<file path="src/rtl/cdf_pkg.sv">
// Shared constants and state encoding for the histogram-equalisation LUT builder.
//
// Contents:
//   CDF_BASE / LUT_BASE   scratch-memory word addresses of the CDF table and the LUT
//   NUM_BINS              number of intensity bins (8-bit pixels)
//   BINS_PER_WORD         32-bit CDF bins per 128-bit scratch word
//   LUT_BYTES_PER_WORD    8-bit LUT entries per 128-bit scratch word
//   NUM_WORDS             CDF words read per build
//   WORDS_PER_LUT         CDF words consumed per LUT word produced
//   state_t               builder FSM states
package cdf_pkg;

  localparam logic [15:0] CDF_BASE           = 16'd64;
  localparam logic [15:0] LUT_BASE           = 16'd128;
  localparam int          NUM_BINS           = 256;
  localparam int          BINS_PER_WORD      = 4;
  localparam int          LUT_BYTES_PER_WORD = 16;
  localparam int          NUM_WORDS          = NUM_BINS / BINS_PER_WORD;
  localparam int          WORDS_PER_LUT      = LUT_BYTES_PER_WORD / BINS_PER_WORD;

  typedef enum logic [2:0] {
    IDLE,
    SETUP,
    RD_ADDR,
    RD_DATA,
    DIV,
    WRITE,
    DONE
  } state_t;

endpackage

</file>
<file path="src/rtl/eq_div8.sv">
// 8-bit-quotient restoring divider.
//
// A start pulse loads the numerator and denominator; the divider then runs
// exactly 8 iteration cycles. valid is high during the 8th iteration cycle and
// quotient carries the completed result combinationally in that same cycle, so
// a caller can retire it on the clock edge that ends the 8th iteration.
// The caller guarantees num < 256*den, so 8 quotient bits suffice.
//
// Ports:
//   clk, reset   clock, synchronous active-high reset
//   start        load operands and begin (ignored unless idle)
//   num, den     32-bit numerator / denominator
//   valid        high in the final iteration cycle
//   quotient     8-bit result, meaningful while valid is high
module eq_div8 (
  input  logic        clk,
  input  logic        reset,
  input  logic        start,
  input  logic [31:0] num,
  input  logic [31:0] den,
  output logic        valid,
  output logic [7:0]  quotient
);

  logic [31:0] rem_q, rem_d;
  logic [39:0] dsh_q, dsh_d;   // denominator aligned to the current quotient bit
  logic [7:0]  q_q, q_d;
  logic [3:0]  cnt_q, cnt_d;
  logic        ge;

  always_ff @(posedge clk) begin
    if (reset) begin
      rem_q <= '0;
      dsh_q <= '0;
      q_q   <= '0;
      cnt_q <= '0;
    end else begin
      rem_q <= rem_d;
      dsh_q <= dsh_d;
      q_q   <= q_d;
      cnt_q <= cnt_d;
    end
  end

  // When ge is true dsh_q <= rem_q, so the subtraction fits in 32 bits.
  assign ge = ({8'd0, rem_q} >= dsh_q);

  always_comb begin
    rem_d = rem_q;
    dsh_d = dsh_q;
    q_d   = q_q;
    cnt_d = cnt_q;
    if (cnt_q == 4'd0) begin
      if (start) begin
        rem_d = num;
        dsh_d = {1'b0, den, 7'd0};
        q_d   = '0;
        cnt_d = 4'd8;
      end
    end else begin
      if (ge) begin
        rem_d = rem_q - dsh_q[31:0];
      end
      dsh_d = dsh_q >> 1;
      q_d   = {q_q[6:0], ge};
      cnt_d = cnt_q - 4'd1;
    end
  end

  assign valid    = (cnt_q == 4'd1);
  assign quotient = {q_q[6:0], ge};

endmodule

</file>
<file path="src/rtl/eq_lut_builder.sv">
// Histogram-equalisation LUT builder.
//
// Reads the 256-bin CDF (4 bins per 128-bit scratch word), computes
//   lut[v] = (cdf[v] - cdf_min) * 255 / (total_pixels - cdf_min)
// and writes the 256 bytes back 16 per word, MSB byte first.
// If total_pixels == cdf_min the map degenerates to the identity.
//
// Optional build macro EQ_ROUND_NEAREST_EN: adds denom/2 to each numerator
// (round-to-nearest) and saturates the result at 255. Timing is unchanged.
//
// Ports:
//   clk, reset          clock, synchronous active-high reset
//   start               one-cycle pulse, begin a build (ignored while busy)
//   cdf_min             first nonzero CDF value, stable while busy
//   total_pixels        pixel count, stable while busy
//   ReadAddress         scratch read address
//   scratchmem_input    read data, valid the cycle after ReadAddress
//   WE                  one-cycle write strobe per LUT word
//   WriteAddress        LUT word address
//   WriteBus            LUT word data
//   busy                build in progress
//   done                one-cycle pulse after the last write
module eq_lut_builder
  import cdf_pkg::*;
(
  input  logic         clk,
  input  logic         reset,
  input  logic         start,
  input  logic [31:0]  cdf_min,
  input  logic [31:0]  total_pixels,
  output logic [15:0]  ReadAddress,
  input  logic [127:0] scratchmem_input,
  output logic         WE,
  output logic [15:0]  WriteAddress,
  output logic [127:0] WriteBus,
  output logic         busy,
  output logic         done
);

  state_t       state_q, state_d;
  logic [15:0]  rd_addr_q, rd_addr_d;
  logic [5:0]   wc_q, wc_d;          // CDF word counter
  logic [1:0]   e_q, e_d;            // bin within current CDF word
  logic [127:0] data_q, data_d;
  logic [127:0] pack_q, pack_d;
  logic [31:0]  denom_q, denom_d;
  logic         degen_q, degen_d;
  logic         div_run_q, div_run_d; // divider launched for the current entry
  logic         sat_q, sat_d;

  logic [31:0]  cdf_sel, diff, num_base, num_div;
  logic         sat_now;
  logic         div_start, div_valid;
  logic [7:0]   div_quot, result_byte;

  always_ff @(posedge clk) begin
    if (reset) begin
      state_q   <= IDLE;
      rd_addr_q <= CDF_BASE;
      wc_q      <= '0;
      e_q       <= '0;
      data_q    <= '0;
      pack_q    <= '0;
      denom_q   <= '0;
      degen_q   <= 1'b0;
      div_run_q <= 1'b0;
      sat_q     <= 1'b0;
    end else begin
      state_q   <= state_d;
      rd_addr_q <= rd_addr_d;
      wc_q      <= wc_d;
      e_q       <= e_d;
      data_q    <= data_d;
      pack_q    <= pack_d;
      denom_q   <= denom_d;
      degen_q   <= degen_d;
      div_run_q <= div_run_d;
      sat_q     <= sat_d;
    end
  end

  // Bin 4k sits in the top lane of the captured word.
  always_comb begin
    cdf_sel = data_q[127:96];
    case (e_q)
      2'd0:    cdf_sel = data_q[127:96];
      2'd1:    cdf_sel = data_q[95:64];
      2'd2:    cdf_sel = data_q[63:32];
      default: cdf_sel = data_q[31:0];
    endcase
  end

  // cdf < 2^24, so the x255 product stays within 32 bits.
  assign diff     = cdf_sel - cdf_min;
  assign num_base = (cdf_sel > cdf_min) ? diff * 32'd255 : 32'd0;

`ifdef EQ_ROUND_NEAREST_EN
  assign num_div = num_base + (denom_q >> 1);
  // A quotient of 256 or more cannot be produced in 8 steps; clamp instead.
  assign sat_now = ({8'd0, num_div} >= {denom_q, 8'd0});
`else
  assign num_div = num_base;
  assign sat_now = 1'b0;
`endif

  eq_div8 u_div (
    .clk      (clk),
    .reset    (reset),
    .start    (div_start),
    .num      (num_div),
    .den      (denom_q),
    .valid    (div_valid),
    .quotient (div_quot)
  );

  // Degenerate map is the identity: bin index = {word, entry}.
  assign result_byte = degen_q ? {wc_q, e_q} : (sat_q ? 8'hFF : div_quot);

  always_comb begin
    state_d   = state_q;
    rd_addr_d = rd_addr_q;
    wc_d      = wc_q;
    e_d       = e_q;
    data_d    = data_q;
    pack_d    = pack_q;
    denom_d   = denom_q;
    degen_d   = degen_q;
    div_run_d = div_run_q;
    sat_d     = sat_q;
    div_start = 1'b0;
    case (state_q)
      IDLE: begin
        if (start) state_d = SETUP;
      end
      SETUP: begin
        denom_d   = total_pixels - cdf_min;
        degen_d   = (total_pixels == cdf_min);
        rd_addr_d = CDF_BASE;
        wc_d      = '0;
        e_d       = '0;
        div_run_d = 1'b0;
        state_d   = RD_ADDR;
      end
      RD_ADDR: begin
        state_d = RD_DATA;
      end
      RD_DATA: begin
        data_d    = scratchmem_input;
        e_d       = '0;
        div_run_d = 1'b0;
        state_d   = DIV;
      end
      DIV: begin
        if (!div_run_q) begin
          // Entry cycle 0: launch the divider with this bin's numerator.
          div_start = 1'b1;
          div_run_d = 1'b1;
          sat_d     = sat_now;
        end else if (div_valid) begin
          pack_d    = {pack_q[119:0], result_byte};
          div_run_d = 1'b0;
          e_d       = e_q + 2'd1;
          if (e_q == 2'd3) begin
            if (wc_q[1:0] == 2'(WORDS_PER_LUT - 1)) begin
              state_d = WRITE;
            end else begin
              rd_addr_d = rd_addr_q + 16'd1;
              wc_d      = wc_q + 6'd1;
              state_d   = RD_ADDR;
            end
          end
        end
      end
      WRITE: begin
        if (wc_q == 6'(NUM_WORDS - 1)) begin
          state_d = DONE;
        end else begin
          rd_addr_d = rd_addr_q + 16'd1;
          wc_d      = wc_q + 6'd1;
          state_d   = RD_ADDR;
        end
      end
      DONE: begin
        state_d = IDLE;
      end
      default: state_d = IDLE;
    endcase
  end

  assign ReadAddress  = rd_addr_q;
  assign WE           = (state_q == WRITE);
  assign WriteAddress = LUT_BASE + {10'd0, wc_q[5:2]};
  assign WriteBus     = pack_q;
  assign busy         = (state_q != IDLE) && (state_q != DONE);
  assign done         = (state_q == DONE);

endmodule

</file>
<file path="config.mk">
export PLATFORM = ihp-sg13g2
export DESIGN_NAME = eq_lut_builder
export DESIGN_NICKNAME = d
export VERILOG_FILES = /design/src/rtl/cdf_pkg.sv /design/src/rtl/eq_div8.sv /design/src/rtl/eq_lut_builder.sv
export SDC_FILE = /design/constraint.sdc
export NUM_CORES = 1
export LEC_CHECK = 0
export BUFFER_PORTS_ARGS = -buffer_cell sg13g2_buf_4
export CAP_MARGIN = 40
export CORE_MARGIN = 20
export CORE_UTILIZATION = 50
export CTS_CLUSTER_SIZE = 5
export DETAILED_ROUTE_END_ITERATION = 8
export GPL_TIMING_DRIVEN = 0
export PLACE_DENSITY = 0.69
export SYNTH_ARGS = -nofsm -noshare
export SYNTH_HDL_FRONTEND = slang
export SYNTH_SLANG_ARGS = --single-unit
</file>
<file path="constraint.sdc">
create_clock -name clk -period 6.6 [get_ports clk]
set_input_delay 0 -clock clk [delete_from_list [all_inputs] [get_ports clk]]
set_output_delay 0 -clock clk [all_outputs]
set_load 0.005 [all_outputs]
</file>
==> reports/metrics.yaml, run 1 <==
outcome: "finished with violations"
violations: "fanout limit"
wl_per_cell_um: 29.2
clk_latency_ps: 350
wl_metal2_mm: 85.0
p_leak_nw: 3300
routed_wl_mm: 181
synth.distinct_cells: 43
rr_startpoint: "e_q[0]"
post-route-drc-count: 0
holdCritPathClass: "input pin to flip-flop"
timing.critical_path.slowest_stage_cell: "mux4_1"
slew_viol_final: 0
critPathMostFrequentCell: "buf_4"
grt_pass1_vias: 37100
antenna_found_initial: 4
start_util: 0.506
cp.required_ps: 6790
reg2reg_to: "u_div.rem_q[31]"
synth_ff_type: "dfrbpq_1"
vias_per_cell: 6.17
cts_tree: "done"
grt_use_total: 0.147
critical_path_buf_inv_count: 19
htreeDepth: 4
start_kind: "flip-flop"
synthXorXnorAreaFrac: 0.0900
ys_seq_area_frac: 0.309
wl_metal3_mm: 84.4
synthSimpleGateAreaFrac: 0.283
critPathCaptureType: "flip-flop"
gp_congestion: 0.598
routed-via-count: 38300
synth_compound_area_frac: 0.186
final.min_clock_period_ps: 6110
dpl.cell_count: 5908
synth_comb_area_leader: "simple AND/OR/NAND/NOR gates"
finalCritPeriodShare: 0.925
yosys_warnings: 1
cts.sinks: 399
port_buffers: 305
synth_area_per_cell_um2: 12.7
arrival_ps: 6300
r2r_slack_ps: 490
grt_pass1_wl_mm: 267
grt_max_degree: 17
holdPathStages: 5
critPathMaxStageDelay_ps: 230
relSlewSlack: 0.759
cpLargestDelayFamily: "buffers and inverters"
cp_max_fo: 8
syn_area_um2: 63200
ir_drop_uv: 10100
rows: 93
antenna_left: 0
coreArea_um2: 125000
dieArea_um2: 156000
synthToLayoutAreaGrowth_pct: 26.0
crit_type: "flip-flop to flip-flop"
yosysTopAreaCell: "dfrbpq_1"
drv_fanout: 1
drtPass1Iterations: 6
cts_buffer_depth: 3
synthTopCellsByArea: "dfrbpq_1 (31%), nand2_1 (10%), a21oi_1 (8.3%)"
metal4_length_mm: 11.4
max_freq_ghz: 0.164
reg2regPathDepth: 48
first_iter_violations: 2854
synth_top_area_share: 0.309
tap_cells: 0
maxCapViolations: 0
numCtsBuffers: 97
drive_above_1_share: 0.114
setup_viol: 0
hold-path-endpoint: "denom_q[18]"
diodes: 0
postSynthCellCount: 4966
finClkSkew_ps: 33.7
die_w_um: 396
final_nets: 6399
p_per_area_nw_per_um2: 127
io_pins: 358
worst_pin_slew_ps: 605
clk_pin_slew_worst_paths_ps: 20
tns_ps: 0
dieHeight_um: 396
hold_viol: 0
hp-start: "cdf_min[18]"
cts-root-buf: "buf_16"
dp_hpwl_mm: 148
synth_mux_area_frac: 0.0320
fin_cells: 6203
rsz0062_at_grt: "true"
grt_overflow: 0
synth-seq-cells: 399
[sequential cells by signal, summed over array words and instances (netlist names), 4 cells and up]
register / flops
WriteBus: 128
data_q: 128
u_div.dsh_q: 39
denom_q: 32
u_div.rem_q: 32
ReadAddress: 16
u_div.q_q: 7
wc_q: 6
u_div.cnt_q: 4
[stage by stage]
step | util | setup WS [ps] | hold WS, ps | area (µm²) | power, mW
final | 0.637 | 494 | 83.7 | 79600 | 10.1
after global routing | 0.637 | -11.5 | 8.08 | 79600 | 10.6
after CTS | 0.632 | 11.1 | 17.2 | 78900 | 10.0
after detailed placement | 0.579 | -456 | 174 | 72200 | 6.92
after global placement | 0.565 | 615 | 171 | 70600 | 6.83
after floorplan | - | 1420 | 106 | 66200 | 6.01
[tightest hold or removal path, stage by stage]
cell and delay [ps]:
buf_2 70, xnor2_1 80, xor2_1 110, nor2_1 70
nor3_1 40
[how the worst max path moves through the flow]
stage          slack, ps  cells past startpoint   start         endpoint
3_3_place_gp         620                     44  e_q[0]  u_div.rem_q[28]
3_5_place_dp        -460                     48  e_q[0]  u_div.rem_q[31]
5_1_grt              -10                     49  e_q[0]  u_div.rem_q[28]
2_1_floorplan       1420                     46  e_q[0]  u_div.rem_q[31]
4_1_cts               10                     49  e_q[0]  u_div.rem_q[31]
6_report             490                     48  e_q[0]  u_div.rem_q[31]
[cells in the final DEF (no fill, tap or decap), drive strengths merged, types with 48 or more instances in the layout]
| cell | instances |
|---|---|
| dfrbpq | 399 |
| nor2 | 471 |
| dlygate4sd3 | 132 |
| nor4 | 58 |
| a221oi | 95 |
| a21oi | 586 |
| a21o | 93 |
| nand2b | 99 |
| inv | 124 |
| and2 | 105 |
| buf | 1336 |
| o21ai | 288 |
| nand3 | 121 |
| nor3 | 150 |
| a22oi | 113 |
| xnor2 | 310 |
| nand4 | 48 |
| tiehi | 400 |
| nor2b | 82 |
| nand2 | 885 |
| xor2 | 82 |
[timing repair]
item	in CTS	in global routing
hold buffers	132	0
endpoints found under the hold margin	133	0
endpoints found under the setup margin	6	7
cloned	0	0
pin swaps	3	60
gates resized for setup	5	62
setup buffers	5	61
[layer usage]
metal,GRT usage,vias to the layer above,share of wire
Metal1,-,19000,-
Metal2,0.341,17800,0.47
Metal3,0.251,1467,0.47
Metal4,0.00601,53,0.063
Metal5,0,-,0.0021
[logic make-up (layout without fill, tap and decap cells)]
| group | Yosys count | in the layout |
|---|---|---|
| AO/OA/AOI/OAI | 1175 | 1175 |
| XOR/XNOR | 392 | 392 |
| buffers and inverters | 764 | 1592 |
| flip-flops | 399 | 399 |
| multiplexers | 75 | 75 |
| other | 2 | 411 |
| AND/OR/NAND/NOR | 2159 | 2159 |
[power breakdown]
part           switching [mW]  total, mW  internal [mW]
clock network           0.900       3.03           2.13
logic                    2.16       3.76           1.59
registers              0.0190       3.35           3.33
total                    3.08       10.1           7.06
[synthesized netlist by cell type (95+ instances only)]
master and count:
and2_1 105, a22oi_1 113, nor2_1 464, inv_1 119, a21oi_1 578, a221oi_1 95
nand2_1 879, nand2b_1 98, nand3_1 121, dfrbpq_1 399, nor3_1 141, buf_2 114
o21ai_1 288, xnor2_1 310, buf_1 455
[cell type report]
| cell class | count | area, µm² |
|---|---|---|
| tie | 411 | 2980 |
| fill | 6730 | 45300 |
| multi-input combinational | 3801 | 37500 |
| clock buffer | 97 | 4400 |
| timing repair buffer | 731 | 8910 |
| sequential | 399 | 19500 |
| clock inverter | 1 | 5.44 |
| inverter | 123 | 677 |
| buffer | 640 | 5620 |
(Power assumes the default switching activity.)
==> inputs of run 2 (changes only) <==
- BUFFER_PORTS_ARGS: -buffer_cell sg13g2_buf_4 -> unset
- DONT_BUFFER_PORTS: unset -> 1
- PLACE_DENSITY: 0.69 -> 0.65
==> reports/metrics.yaml, run 2 (synthesis gave the netlist of run 1 again) <==
cp_max_fo: 8  # unchanged
ir_drop_uv: 12100  # was 10100 µV
final_common_cell: "nand2_1"  # unchanged
clk_pin_slew_worst_paths_ps: 20  # about the same
endpoint: "u_div.rem_q[31]"  # unchanged
p_per_area_nw_per_um2: 134  # was 127 nW/µm²
maxCapViolations: 0  # unchanged
io_pins: 358  # unchanged
crit_type: "flip-flop to flip-flop"  # unchanged
r2r_slack_ps: 410  # was 490 ps
diodes: 0  # unchanged
dp_slack_ps: -532  # was -456 ps
final_nets: 6117  # was 6399
outcome: "finished with violations"  # unchanged
synthToLayoutAreaGrowth_pct: 19.5  # was 26.0%
routed_wl_mm: 182  # was 181 mm
cts_buffer_depth: 3  # unchanged
clk_latency_ps: 360  # was 350 ps
final.min_clock_period_ps: 6190  # was 6110 ps
violations: "fanout limit"  # unchanged
reg2regPathDepth: 54  # was 48
antenna_left: 0  # unchanged
grt_overflow: 0  # unchanged
start_util: 0.506  # unchanged
routed-via-count: 37400  # was 38300
numCtsBuffers: 97  # unchanged
final_cell_mix: "nand2_1 (877), buf_1 (704), a21oi_1 (578)"  # was nand2_1 (875), buf_1 (694), a21oi_1 (576)
power_mw: 10.1  # about the same
worst_pin_slew_ps: 478  # was 605 ps
metal4_length_mm: 11.0  # was 11.4 mm
tap_cells: 0  # unchanged
design_area_um2: 75500  # was 79600 µm²
relSlewSlack: 0.809  # was 0.759
dieHeight_um: 396  # unchanged
hold_viol: 0  # unchanged
drv_fanout: 1  # unchanged
grt_pass1_vias: 35700  # was 37100
wl_metal3_mm: 83.8  # was 84.4 mm
arrival_ps: 6370  # was 6300 ps
vias_per_cell: 6.32  # was 6.17
p_leak_nw: 3490  # was 3300 nW
rows: 93  # unchanged
max_freq_ghz: 0.162  # was 0.164 GHz
first_iter_violations: 2551  # was 2854
die_w_um: 396  # unchanged
holdPathStages: 4  # was 5
cp.required_ps: 6790  # about the same
dieArea_um2: 156000  # unchanged
cts-root-buf: "buf_16"  # unchanged
gp_congestion: 0.594  # was 0.598
start_kind: "flip-flop"  # unchanged
finClkSkew_ps: 48.5  # was 33.7 ps
dp_hpwl_mm: 148  # about the same
grt_pass1_wl_mm: 264  # was 267 mm
dpl_cell_area_um2: 67800  # was 72200 µm²
reg2reg_to: "u_div.rem_q[31]"  # unchanged
setup_viol: 0  # unchanged
cts_tree: "done"  # unchanged
post-route-drc-count: 0  # unchanged
holdCritPathClass: "input pin to flip-flop"  # unchanged
slew_viol_final: 0  # unchanged
htreeDepth: 4  # unchanged
fin_cells: 5921  # was 6203
antenna_found_initial: 9  # was 4
coreArea_um2: 125000  # unchanged
cts.sinks: 399  # unchanged
critPathCaptureType: "flip-flop"  # unchanged
finalCritPeriodShare: 0.938  # was 0.925
critPathMaxStageDelay_ps: 210  # was 230 ps
timing.critical_path.slowest_stage_cell: "mux4_1"  # unchanged
port_buffers: 0  # was 305
fin_ws_ps: 412  # was 494 ps
drtPass1Iterations: 5  # was 6
rr_startpoint: "e_q[0]"  # unchanged
wl_metal2_mm: 86.2  # was 85.0 mm
dpl.cell_count: 5600  # was 5908
wl_per_cell_um: 30.7  # was 29.2 µm
hp-start: "total_pixels[3]"  # was cdf_min[18]
crit_path_start: "e_q[0]"  # unchanged
critPathMostFrequentCell: "buf_4"  # unchanged
grt_use_total: 0.147  # about the same
drive_above_1_share: 0.0645  # was 0.114
grt_max_degree: 17  # unchanged
-- run 2: changes by cell type in the layout (fill, tap and decap cells not counted), moves of 2 or more --
cell,before,now
buf_4,367,62
dlygate4sd3_1,132,158
buf_2,154,143
buf_1,694,704
a21oi_1,576,578
a21oi_2,10,8
buf_8,22,20
nand2_1,875,877
nand2_2,10,8
nor2_1,458,460
nor2_2,13,11
-- run 2: metrics by stage --
stage / TNS, ps / hold slack [ps] / utilization
floorplan: 0 / 106 / -
global placement: 0 / 109 / 0.530
detailed placement: -2230 / 111 / 0.543
CTS: 0 / 0.0866 / 0.597
global route: -49.3 / 4.97 / 0.605
finish: 0 / 105 / 0.605
-- run 2: cell type report --
type | instances | area (µm²)
Fill cell | 6884 | 49400
Clock buffer | 97 | 4400
Sequential cell | 399 | 19500
Buffer | 640 | 5600
Timing Repair Buffer | 449 | 4850
Multi-Input combinational cell | 3801 | 37400
Inverter | 123 | 677
Tie cell | 411 | 2980
Clock inverter | 1 | 5.44
-- run 2: timing repair --
item                       in CTS  in global routing
gates resized for setup         6                 40
pin swaps                       4                 43
setup endpoints to repair       7                  4
setup buffers                   4                 59
hold endpoints to repair      140                 16
hold buffers                  138                 20
-- run 2: layer usage --
metal   part of all wire  track usage
Metal5            0.0028            0
Metal4             0.061      0.00727
Metal3              0.46        0.247
Metal2              0.47        0.343
-- run 2: worst min-delay path by stage --
| stage | to | slack [ps] |
|---|---|---|
| 2_1_floorplan | data_q[0] | 110 |
| 3_3_place_gp | data_q[22] | 110 |
| 3_5_place_dp | data_q[107] | 110 |
| 4_1_cts | denom_q[21] | 0.09 |
| 5_1_grt | denom_q[30] | 5 |
| 6_report | denom_q[3] | 110 |
-- run 2: where the power goes --
| group | internal [mW] | switching [mW] |
|---|---|---|
| Combinational | 1.56 | 2.14 |
| Clock | 2.13 | 0.901 |
| Sequential | 3.33 | 0.0172 |
| Total | 7.02 | 3.06 |
-- run 2: critical path, delay by kind of cell (launching register included) --
kind                   cells  cell delay [ps]
buffers and inverters     26             2570
AO/OA/AOI/OAI             17             1970
AND/OR/NAND/NOR            9              990
multiplexers               1              210
flip-flops                 1              180
XOR/XNOR                   1              130
==> inputs of run 3 (changes only) <==
- CELL_PAD_IN_SITES_DETAIL_PLACEMENT: unset -> 0
- CELL_PAD_IN_SITES_GLOBAL_PLACEMENT: unset -> 1
- CORE_UTILIZATION: 50 -> 40
- PLACE_DENSITY: 0.65 -> 0.67
- SETUP_SLACK_MARGIN: unset -> 0.2
==> reports/metrics.yaml, run 3 (synthesis gave the netlist of run 1 again) <==
htreeDepth: 4  # unchanged
p_int_mw: 7.14  # was 7.02 mW
io_pins: 358  # unchanged
synthToLayoutAreaGrowth_pct: 22.1  # was 19.5%
cpLargestDelayFamily: "buffers and inverters"  # unchanged
gp_congestion: 0.576  # was 0.594
dieHeight_um: 437  # was 396 µm
hold_viol: 0  # unchanged
clk_latency_ps: 350  # was 360 ps
final_nets: 6232  # was 6117
drive_above_1_share: 0.0746  # was 0.0645
cts-root-buf: "buf_16"  # unchanged
worst_pin_slew_ps: 593  # was 478 ps
critPathMostFrequentCell: "buf_4"  # unchanged
start_util: 0.405  # was 0.506
clk_pin_slew_worst_paths_ps: 20  # about the same
seq_power_share: 0.323  # was 0.332
dieArea_um2: 191000  # was 156000 µm²
cts.sinks: 399  # unchanged
power_frac_comb: 0.382  # was 0.367
rsz0062_at_grt: "true"
critPathMaxStageDelay_ps: 290  # was 210 ps
cp.required_ps: 6800  # was 6790 ps
p_per_area_nw_per_um2: 134  # about the same
final_common_cell: "nand2_1"  # unchanged
crit_type: "flip-flop to flip-flop"  # unchanged
final.min_clock_period_ps: 5960  # was 6190 ps
antenna_found_initial: 2  # was 9
setup_viol: 0  # unchanged
rows: 104  # was 93
critical_path_buf_inv_count: 23  # was 26
final_cell_mix: "nand2_1 (877), buf_1 (738), a21oi_1 (570)"  # was nand2_1 (877), buf_1 (704), a21oi_1 (578)
max_freq_ghz: 0.168  # was 0.162 GHz
first_iter_violations: 2321  # was 2551
power.switching_mw: 3.21  # was 3.06 mW
timing.critical_path.slowest_stage_cell: "mux4_1"  # unchanged
port_buffers: 0  # unchanged
arrival_ps: 6160  # was 6370 ps
grt_pass1_wl_mm: 276  # was 264 mm
holdCritPathClass: "input pin to flip-flop"  # unchanged
design_area_um2: 77100  # was 75500 µm²
p_leak_nw: 5300  # was 3490 nW
grt_use_total: 0.127  # was 0.147
relSlewSlack: 0.764  # was 0.809
violations: "fanout limit"  # unchanged
cp_max_fo: 8  # unchanged
numCtsBuffers: 97  # unchanged
routed-via-count: 36900  # was 37400
finClkSkew_ps: 34.5  # was 48.5 ps
fillers: 9540  # was 6884
vias_per_cell: 6.12  # was 6.32
holdWs_ps: 41.7  # was 105 ps
routed_wl_mm: 192  # was 182 mm
slew_viol_final: 0  # unchanged
clockPowerShare: 0.294  # was 0.301
drtPass1Iterations: 5  # unchanged
swShare: 0.310  # was 0.303
dp_hpwl_mm: 158  # was 148 mm
grt_overflow: 0  # unchanged
ir_drop_uv: 11200  # was 12100 µV
cts_tree: "done"  # unchanged
dpl_cell_area_um2: 67800  # about the same
post-route-drc-count: 0  # unchanged
start_kind: "flip-flop"  # unchanged
antenna_left: 0  # unchanged
finalCritPeriodShare: 0.904  # was 0.938
maxCapViolations: 0  # unchanged
die_w_um: 437  # was 396 µm
tap_cells: 0  # unchanged
critPathCaptureType: "flip-flop"  # unchanged
drv_fanout: 1  # unchanged
wl_per_cell_um: 31.8  # was 30.7 µm
grt_pass1_vias: 36000  # was 35700
outcome: "finished with violations"  # unchanged
cts_buffer_depth: 3  # unchanged
grt_max_degree: 17  # unchanged
coreArea_um2: 156000  # was 125000 µm²
run 3: worst register-to-register path, delay by kind of cell, from the launching register on:
kind / cells / stage delay (ps)
buf+inv: 23 / 2340
compound gates: 16 / 1760
simple gates: 10 / 1090
mux: 1 / 290
flops: 1 / 180
xor+xnor: 1 / 140
run 3: routing by layer:
layer	global-route usage	wire, µm	share of wire
Metal2	0.298	96100	0.50
Metal4	0.00207	6790	0.035
Metal3	0.214	88900	0.46
Metal5	0	192	0.0010
run 3: metrics by stage:
step	TNS [ps]	cells	power, mW	util	worst slack (ps)
after detailed placement	-1640	5601	6.99	0.434	-420
after floorplan	0	5375	6.01	-	1420
after CTS	0	5922	10.2	0.485	198
final	0	6037	10.4	0.494	637
after global placement	0	5375	6.92	0.424	295
after global routing	0	6036	10.9	0.494	124
run 3: power by group through the flow:
stage               logic (mW)  registers (mW)  clock network [mW]
detailed placement        3.62            3.37                   0
finish                    3.96            3.35                3.05
floorplan                 2.65            3.36                   0
global placement          3.55            3.37                   0
global route              4.38            3.35                3.16
CTS                       3.76            3.35                3.07
run 3: worst paths after layout:
path / startpoint / to / slack, ps / cells after the start
worst max-delay path: e_q[0] / u_div.rem_q[31] / 640 / 51
worst min-delay path: total_pixels[21] / denom_q[21] / 40 / 5
worst max register to register: e_q[0] / u_div.rem_q[31] / 640 / 51
worst min register to register: denom_q[30] / denom_q[30] / 290 / 2
run 3: area by class of cell:
| cell class | instances | area [µm²] | share of cell area |
|---|---|---|---|
| multi-input cells | 3801 | 37600 | 0.487 |
| clock inverters | 1 | 5.44 | 0.0000706 |
| flip-flops and latches | 399 | 19500 | 0.253 |
| inverters | 123 | 679 | 0.00880 |
| tie cells | 411 | 2980 | 0.0387 |
| clock buffers | 97 | 4400 | 0.0570 |
| plain buffers | 641 | 5720 | 0.0742 |
| repair buffers | 563 | 6230 | 0.0807 |
| diodes | 1 | 5.44 | 0.0000706 |
run 3: timing repair:
action                     in CTS  in global routing
hold buffers                  194                  0
setup endpoints to repair      16                  7
setup buffers                  29                112
gates resized for setup        37                 98
pin swaps                      26                 89
hold endpoints to repair      139                  0
